==> config.mk <==
export PLATFORM = ihp-sg13g2
export DESIGN_NAME = uart_rx_edge_bit_sampler
export DESIGN_NICKNAME = d
export VERILOG_FILES = /design/src/rtl/uart_rx_edge_bit_sampler.sv
export SDC_FILE = /design/constraint.sdc
export NUM_CORES = 1
export LEC_CHECK = 0
export BUFFER_PORTS_ARGS = -buffer_cell sg13g2_buf_2
export CORE_ASPECT_RATIO = 1.4
export CORE_MARGIN = 24
export CORE_UTILIZATION = 25
export CTS_CLUSTER_SIZE = 4
export DETAILED_ROUTE_END_ITERATION = 16
export GPL_ROUTABILITY_DRIVEN = 1
export MAX_ROUTING_LAYER = Metal4
export PLACE_DENSITY_LB_ADDON = 0.05
export SKIP_LAST_GASP = 1
export SYNTH_ARGS = -nofsm -noshare
export SYNTH_HDL_FRONTEND = slang
export SYNTH_SLANG_ARGS = --single-unit
==> constraint.sdc <==
create_clock -name clk -period 1.96 [get_ports clk]
set_input_delay 0.392 -clock clk [delete_from_list [all_inputs] [get_ports clk]]
set_output_delay 0.392 -clock clk [all_outputs]
set_load 0.01 [all_outputs]
==> src/rtl/uart_rx_edge_bit_sampler.sv <==
// ---------------------------------------------------------------------------
// uart_rx_edge_bit_sampler
//
// Timing and sampling front end of the UART receiver. It counts oversampling
// clock edges inside a bit (edge_cnt, 1..P) and bits inside a frame
// (bit_cnt, start bit = 0). It also takes a 3-sample majority vote of rx_in
// around the middle of each bit.
//
// Optional feature macro: RX_IN_SYNC_EN
//   defined   : rx_in goes through a 2-flop synchronizer (reset to 1) before
//               the sampler. This adds 2 cycles from rx_in to the vote.
//               Counter timing is unchanged.
//   undefined : rx_in feeds the sampler directly and must be synchronous
//               to clk.
//
// Ports:
//   clk          in   oversampling clock
//   rst          in   synchronous, active-high reset
//   rx_in        in   serial line, idle high
//   prescalar    in   oversampling ratio (8/16/32 legal; < 8 treated as 8)
//   cnt_en       in   edge/bit counter enable from the RX FSM
//   samp_en      in   sampler enable from the RX FSM
//   edge_cnt     out  edge position within the current bit, 1..P (0 = idle)
//   bit_cnt      out  bit index within the frame
//   sampled_bit  out  majority-voted value of the most recent bit
//   sample_valid out  one-cycle pulse when sampled_bit is updated
//
// Handshake: there is no valid/ready pair. sample_valid is a pure strobe
// that is high for exactly one cycle, in the same cycle that the new
// sampled_bit first appears. The consumer cannot stall it.
// ---------------------------------------------------------------------------
module uart_rx_edge_bit_sampler #(
  parameter int PRESC_W   = 6,
  parameter int BIT_CNT_W = 4
) (
  input  logic                 clk,
  input  logic                 rst,
  input  logic                 rx_in,
  input  logic [PRESC_W-1:0]   prescalar,
  input  logic                 cnt_en,
  input  logic                 samp_en,
  output logic [PRESC_W-1:0]   edge_cnt,
  output logic [BIT_CNT_W-1:0] bit_cnt,
  output logic                 sampled_bit,
  output logic                 sample_valid
);

  localparam logic [PRESC_W-1:0] P_MIN = PRESC_W'(8);
  localparam logic [PRESC_W-1:0] ONE   = PRESC_W'(1);

  // Registered state
  logic [PRESC_W-1:0]   edge_q, edge_d;
  logic [BIT_CNT_W-1:0] bit_q, bit_d;
  logic [PRESC_W-1:0]   p_q, p_d;
  logic                 cnt_en_q;
  logic                 s0_q, s0_d;
  logic                 s1_q, s1_d;
  logic                 sampled_q, sampled_d;
  logic                 valid_q, valid_d;

  // Sampler input, optionally synchronized
  logic rx_s;

`ifdef RX_IN_SYNC_EN
  logic sync1_q, sync2_q;

  always_ff @(posedge clk) begin
    if (rst) begin
      sync1_q <= 1'b1;
      sync2_q <= 1'b1;
    end else begin
      sync1_q <= rx_in;
      sync2_q <= sync1_q;
    end
  end

  assign rx_s = sync2_q;
`else
  assign rx_s = rx_in;
`endif

  // A frame starts on the first enabled cycle after a disabled one.
  // Only at that moment is the prescale value taken from the bus.
  logic cnt_start;
  assign cnt_start = cnt_en && !cnt_en_q;

  // Prescale latch
  always_comb begin
    p_d = p_q;
    if (cnt_start) begin
      p_d = (prescalar < P_MIN) ? P_MIN : prescalar;
    end
  end

  // Edge and bit counters.
  // When the counter is enabled again, edge_q is already 0. This is because
  // the previous disabled cycle cleared it. So comparing edge_q against the
  // held p_q is always safe, even on the cycle that latches a new P.
  always_comb begin
    edge_d = edge_q;
    bit_d  = bit_q;
    if (!cnt_en) begin
      edge_d = '0;
      bit_d  = '0;
    end else if (edge_q == p_q) begin
      edge_d = ONE;
      bit_d  = bit_q + BIT_CNT_W'(1);
    end else begin
      edge_d = edge_q + ONE;
    end
  end

  // Sampler. Captures happen at H, H+1 and H+2, where H = P/2.
  // The third sample never needs its own flop: it is voted directly from
  // rx_s on the same edge that would have stored it.
  logic [PRESC_W-1:0] half, half_p1, half_p2;
  logic               vote;

  assign half    = p_q >> 1;
  assign half_p1 = half + ONE;
  assign half_p2 = half + PRESC_W'(2);
  assign vote    = (s0_q & s1_q) | (s0_q & rx_s) | (s1_q & rx_s);

  always_comb begin
    s0_d      = s0_q;
    s1_d      = s1_q;
    sampled_d = sampled_q;
    valid_d   = 1'b0;
    if (!samp_en || edge_q == ONE) begin
      // Dropping samp_en throws away any partial vote. Each bit also
      // starts from a clean vote at its first edge.
      s0_d = 1'b0;
      s1_d = 1'b0;
    end else begin
      if (edge_q == half)    s0_d = rx_s;
      if (edge_q == half_p1) s1_d = rx_s;
      if (edge_q == half_p2) begin
        sampled_d = vote;
        valid_d   = 1'b1;
      end
    end
  end

  always_ff @(posedge clk) begin
    if (rst) begin
      edge_q    <= '0;
      bit_q     <= '0;
      p_q       <= P_MIN;
      cnt_en_q  <= 1'b0;
      s0_q      <= 1'b0;
      s1_q      <= 1'b0;
      sampled_q <= 1'b1;
      valid_q   <= 1'b0;
    end else begin
      edge_q    <= edge_d;
      bit_q     <= bit_d;
      p_q       <= p_d;
      cnt_en_q  <= cnt_en;
      s0_q      <= s0_d;
      s1_q      <= s1_d;
      sampled_q <= sampled_d;
      valid_q   <= valid_d;
    end
  end

  assign edge_cnt     = edge_q;
  assign bit_cnt      = bit_q;
  assign sampled_bit  = sampled_q;
  assign sample_valid = valid_q;

endmodule

==> results.md, run 1 <==
- Share of synthesized area occupied by flip-flops and latches: 43.5%
- Top Family by Delay on Critical Path: multiplexers
- Tapcell Cnt: 0
- Maximum resistive drop on vdd: 0.00130 V
- Count of hold-fix buffers inserted at cts: 0
- Most used DFF post-synth: sg13g2_dfrbpq_1
- Summed instance area of the synthesized netlist: 0.00237 mm2
- Highest fanout seen on the critical path: 8
- Share of final-layout standard cells stronger than drive strength 1: 16.0%
- Core region area: 0.00900 mm2
- Layout overhead on the synthesized area: 13.5%
- Number of failing hold endpoints at the final stage: 0
- ANT cells: 0
- Routability Congestion: 0.583
- Design Area, Final: 0.00269 mm2
- Result of the run: complete, no violations
- Final non-filler cell total: 188
- Min cycle time layout: 1.27 ns
- Largest area contributor in the synthesized netlist: sg13g2_dfrbpq_1
- Crit path capture type: flip-flop
- WL Metal4: 45 um
- Worst rel slew slack: 90.4%
- Floorplan die height: 163 um
- Critical-path cell list: buf_1, xor2_1, mux2_1, nor4_2, nand3b_1, mux2_1
- Most common cell after layout, fill and taps aside: sg13g2_buf_2
- Post-synthesis cell type count: 27
- Power density cells: 322 mW/mm2
- Cell chosen for the clock root: sg13g2_buf_4
- Worst Path Class, Setup: reg2reg
- Mapped Avg Cell Area: 17.1 um2
- Class of the worst hold path: reg2reg
- Total via count after detailed routing: 996
- Number of global-route vias before repair: 1089
- Ports: 23
- Count of clock tree sinks: 21
- Floorplan die area: 0.0212 mm2
- Total routing resource utilization after global routing: 4.35%
- Clock input transition at the sequential cells of the worst setup and hold paths: 0.04 ns
- CTS tree: done
- Critical path data arrival time: 1.35 ns
- Synth Register Bits: 21
- Final global-route overflow total: 0
- Required @ worst endpoint: 2.04 ns
- Fillers: 646
- Longest individual stage delay on the worst path: 0.20 ns
- Most used cells in the layout excluding fill and tap cells: 22 x sg13g2_buf_2, 21 x sg13g2_dfrbpq_1, 21 x sg13g2_tiehi
- Total routed wirelength: 4500 um
- Number of buffers inserted by post-CTS setup repair: 0
- Number of input and output port buffers inserted: 22
- Number of buffers created by CTS: 5
- Drt wl/cell: 23.9 um
- Global-route wire length before repair: 7210 um
- Deepest clock path buffer count: 2
- Initial antenna violation count: 0
- F_max: 789 MHz
- Count of yosys warnings during synthesis: 1
- Ratio of routed vias to standard cells: 5.30
- Die W: 130 um
- DP Cell Count: 180
- Detailed-routed wire length on Metal3: 1600 um
- Final routed DRC violation total: 0
- Max Cap Viol: 0
- Buf+Inv Stages, Crit Path: 1
- Fin crit share: 64.7%
- Worst-margin pin slew: 0.240 ns
- Number of max-fanout violations in the final report: 0
- Library cell contributing the largest single delay on the critical path: sg13g2_dfrbpq_1
- Placed standard-cell area: 0.00260 mm2
- Placed wire-length estimate after detailed placement: 3680 um
- Count of cells resized by post-cts repair: 0
- Htree depth: 2
- Post-Route Setup TNS: 0 ns
- Nets@finish: 198
- Top cells by area, synth: sg13g2_dfrbpq_1 43%, sg13g2_xor2_1 9.2%, sg13g2_buf_16 5.8%, sg13g2_nor2_1 5.5%, sg13g2_nand2_1 3.7%
- Max Clock Skew: 0.00334 ns
- 1st-pass router iterations: 4
- Maximum number of pins on one net before global-route repair: 9
- Number of rows created at floorplan: 29
- Sum of routed wire segments on Metal2: 2850 um
- Final slew viol count: 0
- Leakage power summed over all cells: 396 nW
- Worst-Skew Late Latency: 0.19 ns
- Count of final setup violators: 0
- Starting density of the core: 26.3%
- Unrepaired setup endpoints after global routing: false
- Proportion of netlist area held by the largest area contributor: 43.5%
- DRT iter0 DRCs: 48
- Post-Route Utilization: 29.8%
- Post-detailed-route count of antenna-violating nets: 0
- Crit path launch type: flip-flop
- Synthesized instance count: 138
- Dominant cell type by count on the critical path: sg13g2_mux2_1
logic make-up (layout without fill, tap and decap cells):
family          Yosys count  count (layout)  synth area share, %
flops                    21              21                 43.5
buf+inv                   8              38                 6.98
other cells               1              21                0.307
simple gates             68              68                 27.1
xor+xnor                 21              21                 12.9
compound gates           15              15                 6.21
mux                       4               4                 3.07
layout make-up:
class                      count  area, um2  area share (%)
clock buffer                   5       72.6            2.70
clock inverter                 3       16.3           0.608
inverter                       4       21.8           0.811
multi-input combinational    108       1160            43.4
sequential                    21       1030            38.3
tie                           21        152            5.68
timing repair buffer          26        229            8.51
sequential cells by signal, summed over array words and instances (netlist names):
name / count
sampled_bit: 1
s1_q: 1
s0_q: 1
edge_cnt: 6
sample_valid: 1
bit_cnt: 4
p_q: 6
cnt_en_q: 1
worst min-delay path, cell delays in order (launching register included):
cell and delay [ns]:
sg13g2_dfrbpq_1 0.19, sg13g2_a22oi_1 0.08, sg13g2_nor2_1 0.04
per-layer routing:
metal / up-vias / part of all wire (%) / GRT usage, %
Metal1: 565 / - / -
Metal4: 0 / 1.0 / 0
Metal3: 12 / 36 / 4.20
Metal5: - / 0 / -
Metal2: 419 / 63 / 8.90
power by group:
part,switching [mW],internal (mW)
logic,0.0379,0.0287
registers,0.00858,0.585
clock network,0.104,0.0987
total,0.151,0.713
worst paths after layout:
kind	start	end	slack (ns)	depth (start not counted)
worst max-delay path	p_q[3]$_SDFFE_PP1P_	sampled_bit$_SDFFE_PP1P_	0.69	6
worst max register to register	p_q[3]$_SDFFE_PP1P_	sampled_bit$_SDFFE_PP1P_	0.69	6
worst min register to register	p_q[2]$_SDFFE_PP0P_	p_q[2]$_SDFFE_PP0P_	0.34	2
worst min-delay path	p_q[2]$_SDFFE_PP0P_	p_q[2]$_SDFFE_PP0P_	0.34	2
cell usage after synthesis, types with 3 or more instances:
cell type	n
sg13g2_xnor2_1	6
sg13g2_and2_1	5
sg13g2_nor4_2	3
sg13g2_nor2_1	18
sg13g2_nand2b_1	8
sg13g2_nand4_1	3
sg13g2_a21oi_1	6
sg13g2_mux2_1	4
sg13g2_nand2_1	12
sg13g2_buf_16	3
sg13g2_o21ai_1	5
sg13g2_inv_1	4
sg13g2_nand3_1	3
sg13g2_a22oi_1	3
sg13g2_nor2b_1	3
sg13g2_xor2_1	15
sg13g2_dfrbpq_1	21
through the flow:
step / total power [mW] / hold WS (ns) / setup slack (ns)
finish: 0.864 / 0.335 / 0.692
global route: 0.905 / 0.362 / 0.562
CTS: 0.878 / 0.338 / 0.686
detailed placement: 0.669 / 0.324 / 0.705
global placement: 0.669 / 0.309 / 0.714
floorplan: 0.654 / 0.306 / 0.855
(Power assumes the default switching activity.)
==> run 2: changes to the inputs <==
ABC_AREA = 1   (was default)
clock period = 1.3 ns   (was 1.96 ns; I/O delays follow)
==> results.md, run 2 <==
- Htree depth: 2 (unchanged)
- Class of the worst hold path: in2reg
- Share of synthesized area occupied by flip-flops and latches: 45.1% (+1.6 points)
- Worst Path Class, Setup: reg2reg
- Max Cap Viol: 0 (unchanged)
- Synthesized instance count: 166 (+20%)
- Floorplan die area: 0.0207 mm2 (-2.4%)
- Proportion of netlist area held by the largest area contributor: 45.1% (+1.6 points)
- Post-Route Setup TNS: 0 ns (unchanged)
- Drt wl/cell: 21.1 um (-12%)
- Critical path data arrival time: 1.21 ns (-0.14 ns)
- Number of buffers created by CTS: 5 (unchanged)
- F_max: 882 MHz (+12%)
- Crit path launch type: flip-flop
- Worst rel slew slack: 91.0% (+0.54 points)
- Max Clock Skew: 0.00659 ns (+0.00325 ns)
- Crit path capture type: flip-flop
- Result of the run: complete, no violations
- Top Family by Delay on Critical Path: simple AND/OR/NAND/NOR gates
- Top cells by area, synth: sg13g2_dfrbpq_1 45%, sg13g2_nand2_1 12%, sg13g2_a21oi_1 5.6%, sg13g2_nand3_1 5.6%, sg13g2_nor2_1 5.1%
- Highest fanout seen on the critical path: 7 (-1)
- Number of max-fanout violations in the final report: 0 (unchanged)
- Power Total: 1.33 mW (+54%)
- Final routed DRC violation total: 0 (unchanged)
- Most used cells in the layout excluding fill and tap cells: 39 x sg13g2_nand2_1, 22 x sg13g2_buf_2, 21 x sg13g2_tiehi
- Count of final setup violators: 0 (unchanged)
- Power density cells: 490 mW/mm2 (+52%)
- Min cycle time layout: 1.13 ns (-0.134 ns)
- Leakage power summed over all cells: 385 nW (-2.7%)
- Worst hold slack: 0.237 ns (-0.0977 ns)
- Floorplan die height: 161 um (-1.3%)
- Dominant cell type by count on the critical path: sg13g2_o21ai_1
- Worst-margin pin slew: 0.227 ns (-0.0134 ns)
- Critical-path cell list: xnor2_1, nand2b_1, o21ai_1, nor2b_1, nand3_1, o21ai_1, nand2_1
- Total routing resource utilization after global routing: 4.41% (+0.062 points)
- Unrepaired setup endpoints after global routing: false
- Buf+Inv Stages, Crit Path: 0 (-1)
- ANT cells: 0 (unchanged)
- Deepest clock path buffer count: 2 (unchanged)
- Worst-Skew Late Latency: 0.19 ns (about the same)
- Number of input and output port buffers inserted: 22 (unchanged)
- Most used DFF post-synth: sg13g2_dfrbpq_1
- Count of hold-fix buffers inserted at cts: 0 (unchanged)
- Fin crit share: 87.2% (+23 points)
- Most frequent cell after synthesis: sg13g2_nand2_1
- Total via count after detailed routing: 1134 (+14%)
- Global-route wire length before repair: 7230 um (+0.29%)
- Post-synthesis cell type count: 20 (-26%)
- Most common cell after layout, fill and taps aside: sg13g2_nand2_1
- Final global-route overflow total: 0 (unchanged)
- Number of global-route vias before repair: 1127 (+3.5%)
- Total routed wirelength: 4590 um (+2.1%)
- Post-detailed-route count of antenna-violating nets: 0 (unchanged)
- Post-Route Utilization: 30.6% (+0.78 points)
- Tapcell Cnt: 0 (unchanged)
- Synth Register Bits: 21 (unchanged)
- Nets@finish: 227 (+15%)
- Library cell contributing the largest single delay on the critical path: sg13g2_dfrbpq_1
- Global-route layer with the greatest usage: Metal2
- Cell chosen for the clock root: sg13g2_buf_4
- Share of final-layout standard cells stronger than drive strength 1: 15.2% (-0.75 points)
- Number of rows created at floorplan: 29 (unchanged)
- Routing usage on Metal4: 0% (unchanged)
- Initial antenna violation count: 0 (unchanged)
- Count of clock tree sinks: 21 (unchanged)
- DRT iter0 DRCs: 27 (-44%)
- Maximum number of pins on one net before global-route repair: 9 (unchanged)
- 1st-pass router iterations: 4 (unchanged)
- Most instantiated cells after synthesis: 39 x sg13g2_nand2_1, 21 x sg13g2_dfrbpq_1, 16 x sg13g2_inv_1, 16 x sg13g2_nor2_1
- Count of yosys warnings during synthesis: 1 (unchanged)
- Longest individual stage delay on the worst path: 0.29 ns (+0.09 ns)
- Placed wire-length estimate after detailed placement: 3710 um (+0.83%)
- Metal2 Resource Use GR: 8.66% (-0.23 points)
- Summed instance area of the synthesized netlist: 0.00228 mm2 (-3.6%)
- Ratio of routed vias to standard cells: 5.23 (-1.4%)
- Ports: 23 (unchanged)
- Core region area: 0.00884 mm2 (-1.8%)
- Maximum resistive drop on vdd: 0.00198 V (+53%)
- Die W: 129 um (-1.1%)
- Largest area contributor in the synthesized netlist: sg13g2_dfrbpq_1
- CTS tree: done
- Mapped Avg Cell Area: 13.7 um2 (-20%)
- Number of failing hold endpoints at the final stage: 0 (unchanged)
- Layout overhead on the synthesized area: 18.7%
- Final slew viol count: 0 (unchanged)
- Clock input transition at the sequential cells of the worst setup and hold paths: 0.05 ns (about the same)
- Required @ worst endpoint: 1.38 ns (-0.66 ns)
- Metal3 layer usage reported by global route: 4.54% (+0.34 points)
- Routability Congestion: 0.564 (-3.3%)
- Starting density of the core: 25.8% (-0.50 points)
-- run 2: cell count changes after synthesis, sizes merged, moves of 5 or more --
cell	change
nand2b	-5
a21oi	+8
nand3	+11
inv	+14
xor2	-7
o21ai	+7
nand2	+29
and2	-5
-- run 2: cell families after synthesis --
family	Yosys count	synth area share [%]
and+or+nand+nor	85	30.2
AOI/OAI and AO/OA	26	10.3
DFF	21	45.1
buffers and inverters	20	5.81
xor gates and xnor gates	13	8.27
other	1	0.318
-- run 2: what timing repair did --
item / in CTS / in global routing
endpoints found under the setup margin: 0 / 4
gates resized for setup: 0 / 1
setup buffers: 0 / 1
-- run 2: layout make-up --
type                    instances  area [um2]
tie cells                      21         152
inverters                      18         102
multi-input cells             124        1110
fillers                       629        6130
repair buffers                 25         221
clock buffers                   5        72.6
clock inverters                 3        16.3
flip-flops and latches         21        1030
-- run 2: path summary, 6_finish.rpt --
kind                            from                        to  slack (ns)  cells after the start
max              p_q[3]$_SDFFE_PP1P_  sampled_bit$_SDFFE_PP1P_        0.17                      7
min reg2reg  bit_cnt[3]$_SDFFE_PP0P_   bit_cnt[3]$_SDFFE_PP0P_        0.33                      2
min                     prescalar[2]       p_q[2]$_SDFFE_PP0P_        0.24                      3
max reg2reg      p_q[3]$_SDFFE_PP1P_  sampled_bit$_SDFFE_PP1P_        0.17                      7
-- run 2: worst reg2reg max path: cells and delay by family (launching register included) --
family / cells / stage delay, ns
compound gates: 2 / 0.12
xor+xnor: 1 / 0.21
flops: 1 / 0.29
simple gates: 4 / 0.40
-- run 2: per-layer routing --
| layer | share of wire [%] | vias to the layer above | wire (um) |
|---|---|---|---|
| Metal1 | - | 634 | - |
| Metal4 | 1.6 | 0 | 72 |
| Metal5 | 0 | - | 0 |
| Metal2 | 61 | 473 | 2780 |
| Metal3 | 38 | 27 | 1740 |
-- run 2: through the flow --
stage                     setup WS, ns  cell area (um2)  cells
after floorplan                  0.321             2430    186
after global placement           0.163             2610    208
after detailed placement         0.150             2610    208
after CTS                        0.132             2700    216
after global routing            0.0124             2710    217
final                            0.166             2710    217
-- run 2: report_power, final --
part | internal [mW] | switching (mW)
sequential | 0.887 | 0.0196
clock | 0.149 | 0.159
combinational | 0.0445 | 0.0666
total | 1.08 | 0.246
==> run 3: changes to the inputs <==
clock period = 1.1 ns   (was 1.3 ns; I/O delays follow)
==> results.md, run 3 (synthesis gave the netlist of run 2 again) <==
- DP Cell Count: 220 (+5.8%)
- Global-route wire length before repair: 7140 um (-1.2%)
- Fraction of power consumed by combinational cells: 9.4% (+1.0 points)
- Number of max-fanout violations in the final report: 0 (unchanged)
- Count of hold-fix buffers inserted at cts: 0 (unchanged)
- Post-Route Setup TNS: 0 ns (unchanged)
- Dominant cell type by count on the critical path: sg13g2_nand2_1
- Power density cells: 557 mW/mm2 (+14%)
- Highest fanout seen on the critical path: 6 (-1)
- Nets@finish: 244 (+7.5%)
- Number of failing hold endpoints at the final stage: 0 (unchanged)
- Tapcell Cnt: 0 (unchanged)
- Final routed DRC violation total: 0 (unchanged)
- Number of input and output port buffers inserted: 22 (unchanged)
- Share of power burned in registers: 67.4% (-0.9 points)
- Total via count after detailed routing: 1168 (+3.0%)
- Routability Congestion: 0.565 (+0.28%)
- Longest individual stage delay on the worst path: 0.25 ns (-0.04 ns)
- Crit path capture type: flip-flop
- Maximum resistive drop on vdd: 0.00254 V (+28%)
- Top Family by Delay on Critical Path: simple AND/OR/NAND/NOR gates
- Deepest clock path buffer count: 2 (unchanged)
- Layout overhead on the synthesized area: 24.8%
- Worst-Skew Late Latency: 0.19 ns (about the same)
- Psw: 0.298 mW (+21%)
- Count of clock tree sinks: 21 (unchanged)
- Internal: 1.29 mW (+19%)
- Min cycle time layout: 1.05 ns (-0.0865 ns)
- Final non-filler cell total: 234 (+7.8%)
- Buf+Inv Stages, Crit Path: 2 (+2)
- Number of global-route vias before repair: 1173 (+4.1%)
- Count of final setup violators: 0 (unchanged)
- ANT cells: 0 (unchanged)
- Core region area: 0.00884 mm2 (unchanged)
- Post-Route Utilization: 32.2% (+1.6 points)
- Clock input transition at the sequential cells of the worst setup and hold paths: 0.04 ns (about the same)
- Max Clock Skew: 0.00409 ns (-0.00250 ns)
- Drt wl/cell: 19.7 um (-6.9%)
- Floorplan die area: 0.0207 mm2 (unchanged)
- Share of final-layout standard cells stronger than drive strength 1: 17.1% (+1.9 points)
- Final global-route overflow total: 0 (unchanged)
- Die W: 129 um (unchanged)
- Critical path data arrival time: 1.12 ns (-0.09 ns)
- Library cell contributing the largest single delay on the critical path: sg13g2_dfrbpq_1
- Max Cap Viol: 0 (unchanged)
- Worst rel slew slack: 92.4% (+1.4 points)
- Placed wire-length estimate after detailed placement: 3770 um (+1.4%)
- Number of rows created at floorplan: 29 (unchanged)
- DRT iter0 DRCs: 55 (+100%)
- CTS tree: done
- Result of the run: complete, no violations
- Ratio of routed vias to standard cells: 4.99 (-4.5%)
- Final slew viol count: 0 (unchanged)
- F_max: 955 MHz (+8.3%)
- Worst-margin pin slew: 0.191 ns (-0.0359 ns)
- Switching portion of total power: 18.8% (+0.25 points)
- Starting density of the core: 25.8% (unchanged)
- Total routing resource utilization after global routing: 4.38% (-0.027 points)
- Fin crit share: 95.2% (+8.0 points)
- Maximum number of pins on one net before global-route repair: 8 (-1)
- 1st-pass router iterations: 3 (-1)
- Crit path launch type: flip-flop
- Post-detailed-route count of antenna-violating nets: 0 (unchanged)
- Proportion of power drawn by the clock network: 23.2% (about the same)
- Critical-path cell list: inv_1, nand2_1, nand4_1, nor3_2, nand2_2, buf_1, nand2_1, a21oi_1
- Most common cell after layout, fill and taps aside: sg13g2_nand2_1
- Leakage power summed over all cells: 374 nW (-2.9%)
- Unrepaired setup endpoints after global routing: true
- Number of buffers created by CTS: 5 (unchanged)
- Most used cells in the layout excluding fill and tap cells: 38 x sg13g2_nand2_1, 24 x sg13g2_buf_2, 21 x sg13g2_tiehi
- Initial antenna violation count: 0 (unchanged)
- Class of the worst hold path: in2reg
- Required @ worst endpoint: 1.17 ns (-0.21 ns)
- Worst Path Class, Setup: reg2reg
- Total routed wirelength: 4610 um (+0.35%)
- Floorplan die height: 161 um (unchanged)
- Cell chosen for the clock root: sg13g2_buf_4
- Worst hold slack: 0.200 ns (-0.0373 ns)
- Ports: 23 (unchanged)
- Htree depth: 2 (unchanged)
[run 3: worst reg2reg max path: stages, from the launching register on]
cell and delay (ns):
sg13g2_dfrbpq_1 0.25, sg13g2_inv_1 0.07, sg13g2_nand2_1 0.05, sg13g2_nand4_1 0.13
sg13g2_nor3_2 0.12, sg13g2_nand2_2 0.13, sg13g2_buf_1 0.10, sg13g2_nand2_1 0.03
sg13g2_a21oi_1 0.06
[run 3: per-layer routing]
layer / wire (um) / vias up / GRT usage [%]
Metal5: 0 / - / -
Metal4: 45 / 0 / 0
Metal3: 1760 / 12 / 4.64
Metal2: 2800 / 487 / 8.44
Metal1: - / 669 / -
[run 3: repair_timing]
action / CTS / global route
setup buffers: 0 / 6
resized for setup: 0 / 6
setup endpoints to repair: 0 / 12
[run 3: worst paths after layout]
check	from	end	slack [ns]	cells past startpoint
max reg2reg	p_q[1]$_SDFFE_PP0P_	bit_cnt[1]$_SDFFE_PP0P_	0.05	8
max	p_q[1]$_SDFFE_PP0P_	bit_cnt[1]$_SDFFE_PP0P_	0.05	8
min reg2reg	bit_cnt[3]$_SDFFE_PP0P_	bit_cnt[3]$_SDFFE_PP0P_	0.34	2
min	prescalar[2]	p_q[2]$_SDFFE_PP0P_	0.20	3
[run 3: cell type report]
type / instances / area (um2)
Multi-Input combinational cell: 124 / 1120
Clock inverter: 3 / 16.3
Clock buffer: 5 / 72.6
Timing Repair Buffer: 42 / 348
Inverter: 18 / 102
Tie cell: 21 / 152
Sequential cell: 21 / 1040
Fill cell: 646 / 5990
[run 3: per-stage QoR]
step           total power, mW  setup slack (ns)  cell area, um2
3_3_place_gp              1.23            0.0110            2700
6_report                  1.59            0.0529            2850
4_1_cts                   1.61            0.0120            2790
3_5_place_dp              1.22            0.0337            2700
2_1_floorplan             1.18             0.121            2430
5_1_grt                   1.67           -0.0579            2850
[run 3: power groups by stage]
| stage | Sequential (mW) | Combinational [mW] | Clock, mW |
|---|---|---|---|
| floorplan | 1.08 | 0.0995 | 0 |
| global placement | 1.08 | 0.145 | 0 |
| detailed placement | 1.08 | 0.144 | 0 |
| CTS | 1.07 | 0.145 | 0.396 |
| global route | 1.07 | 0.171 | 0.430 |
| finish | 1.07 | 0.150 | 0.368 |
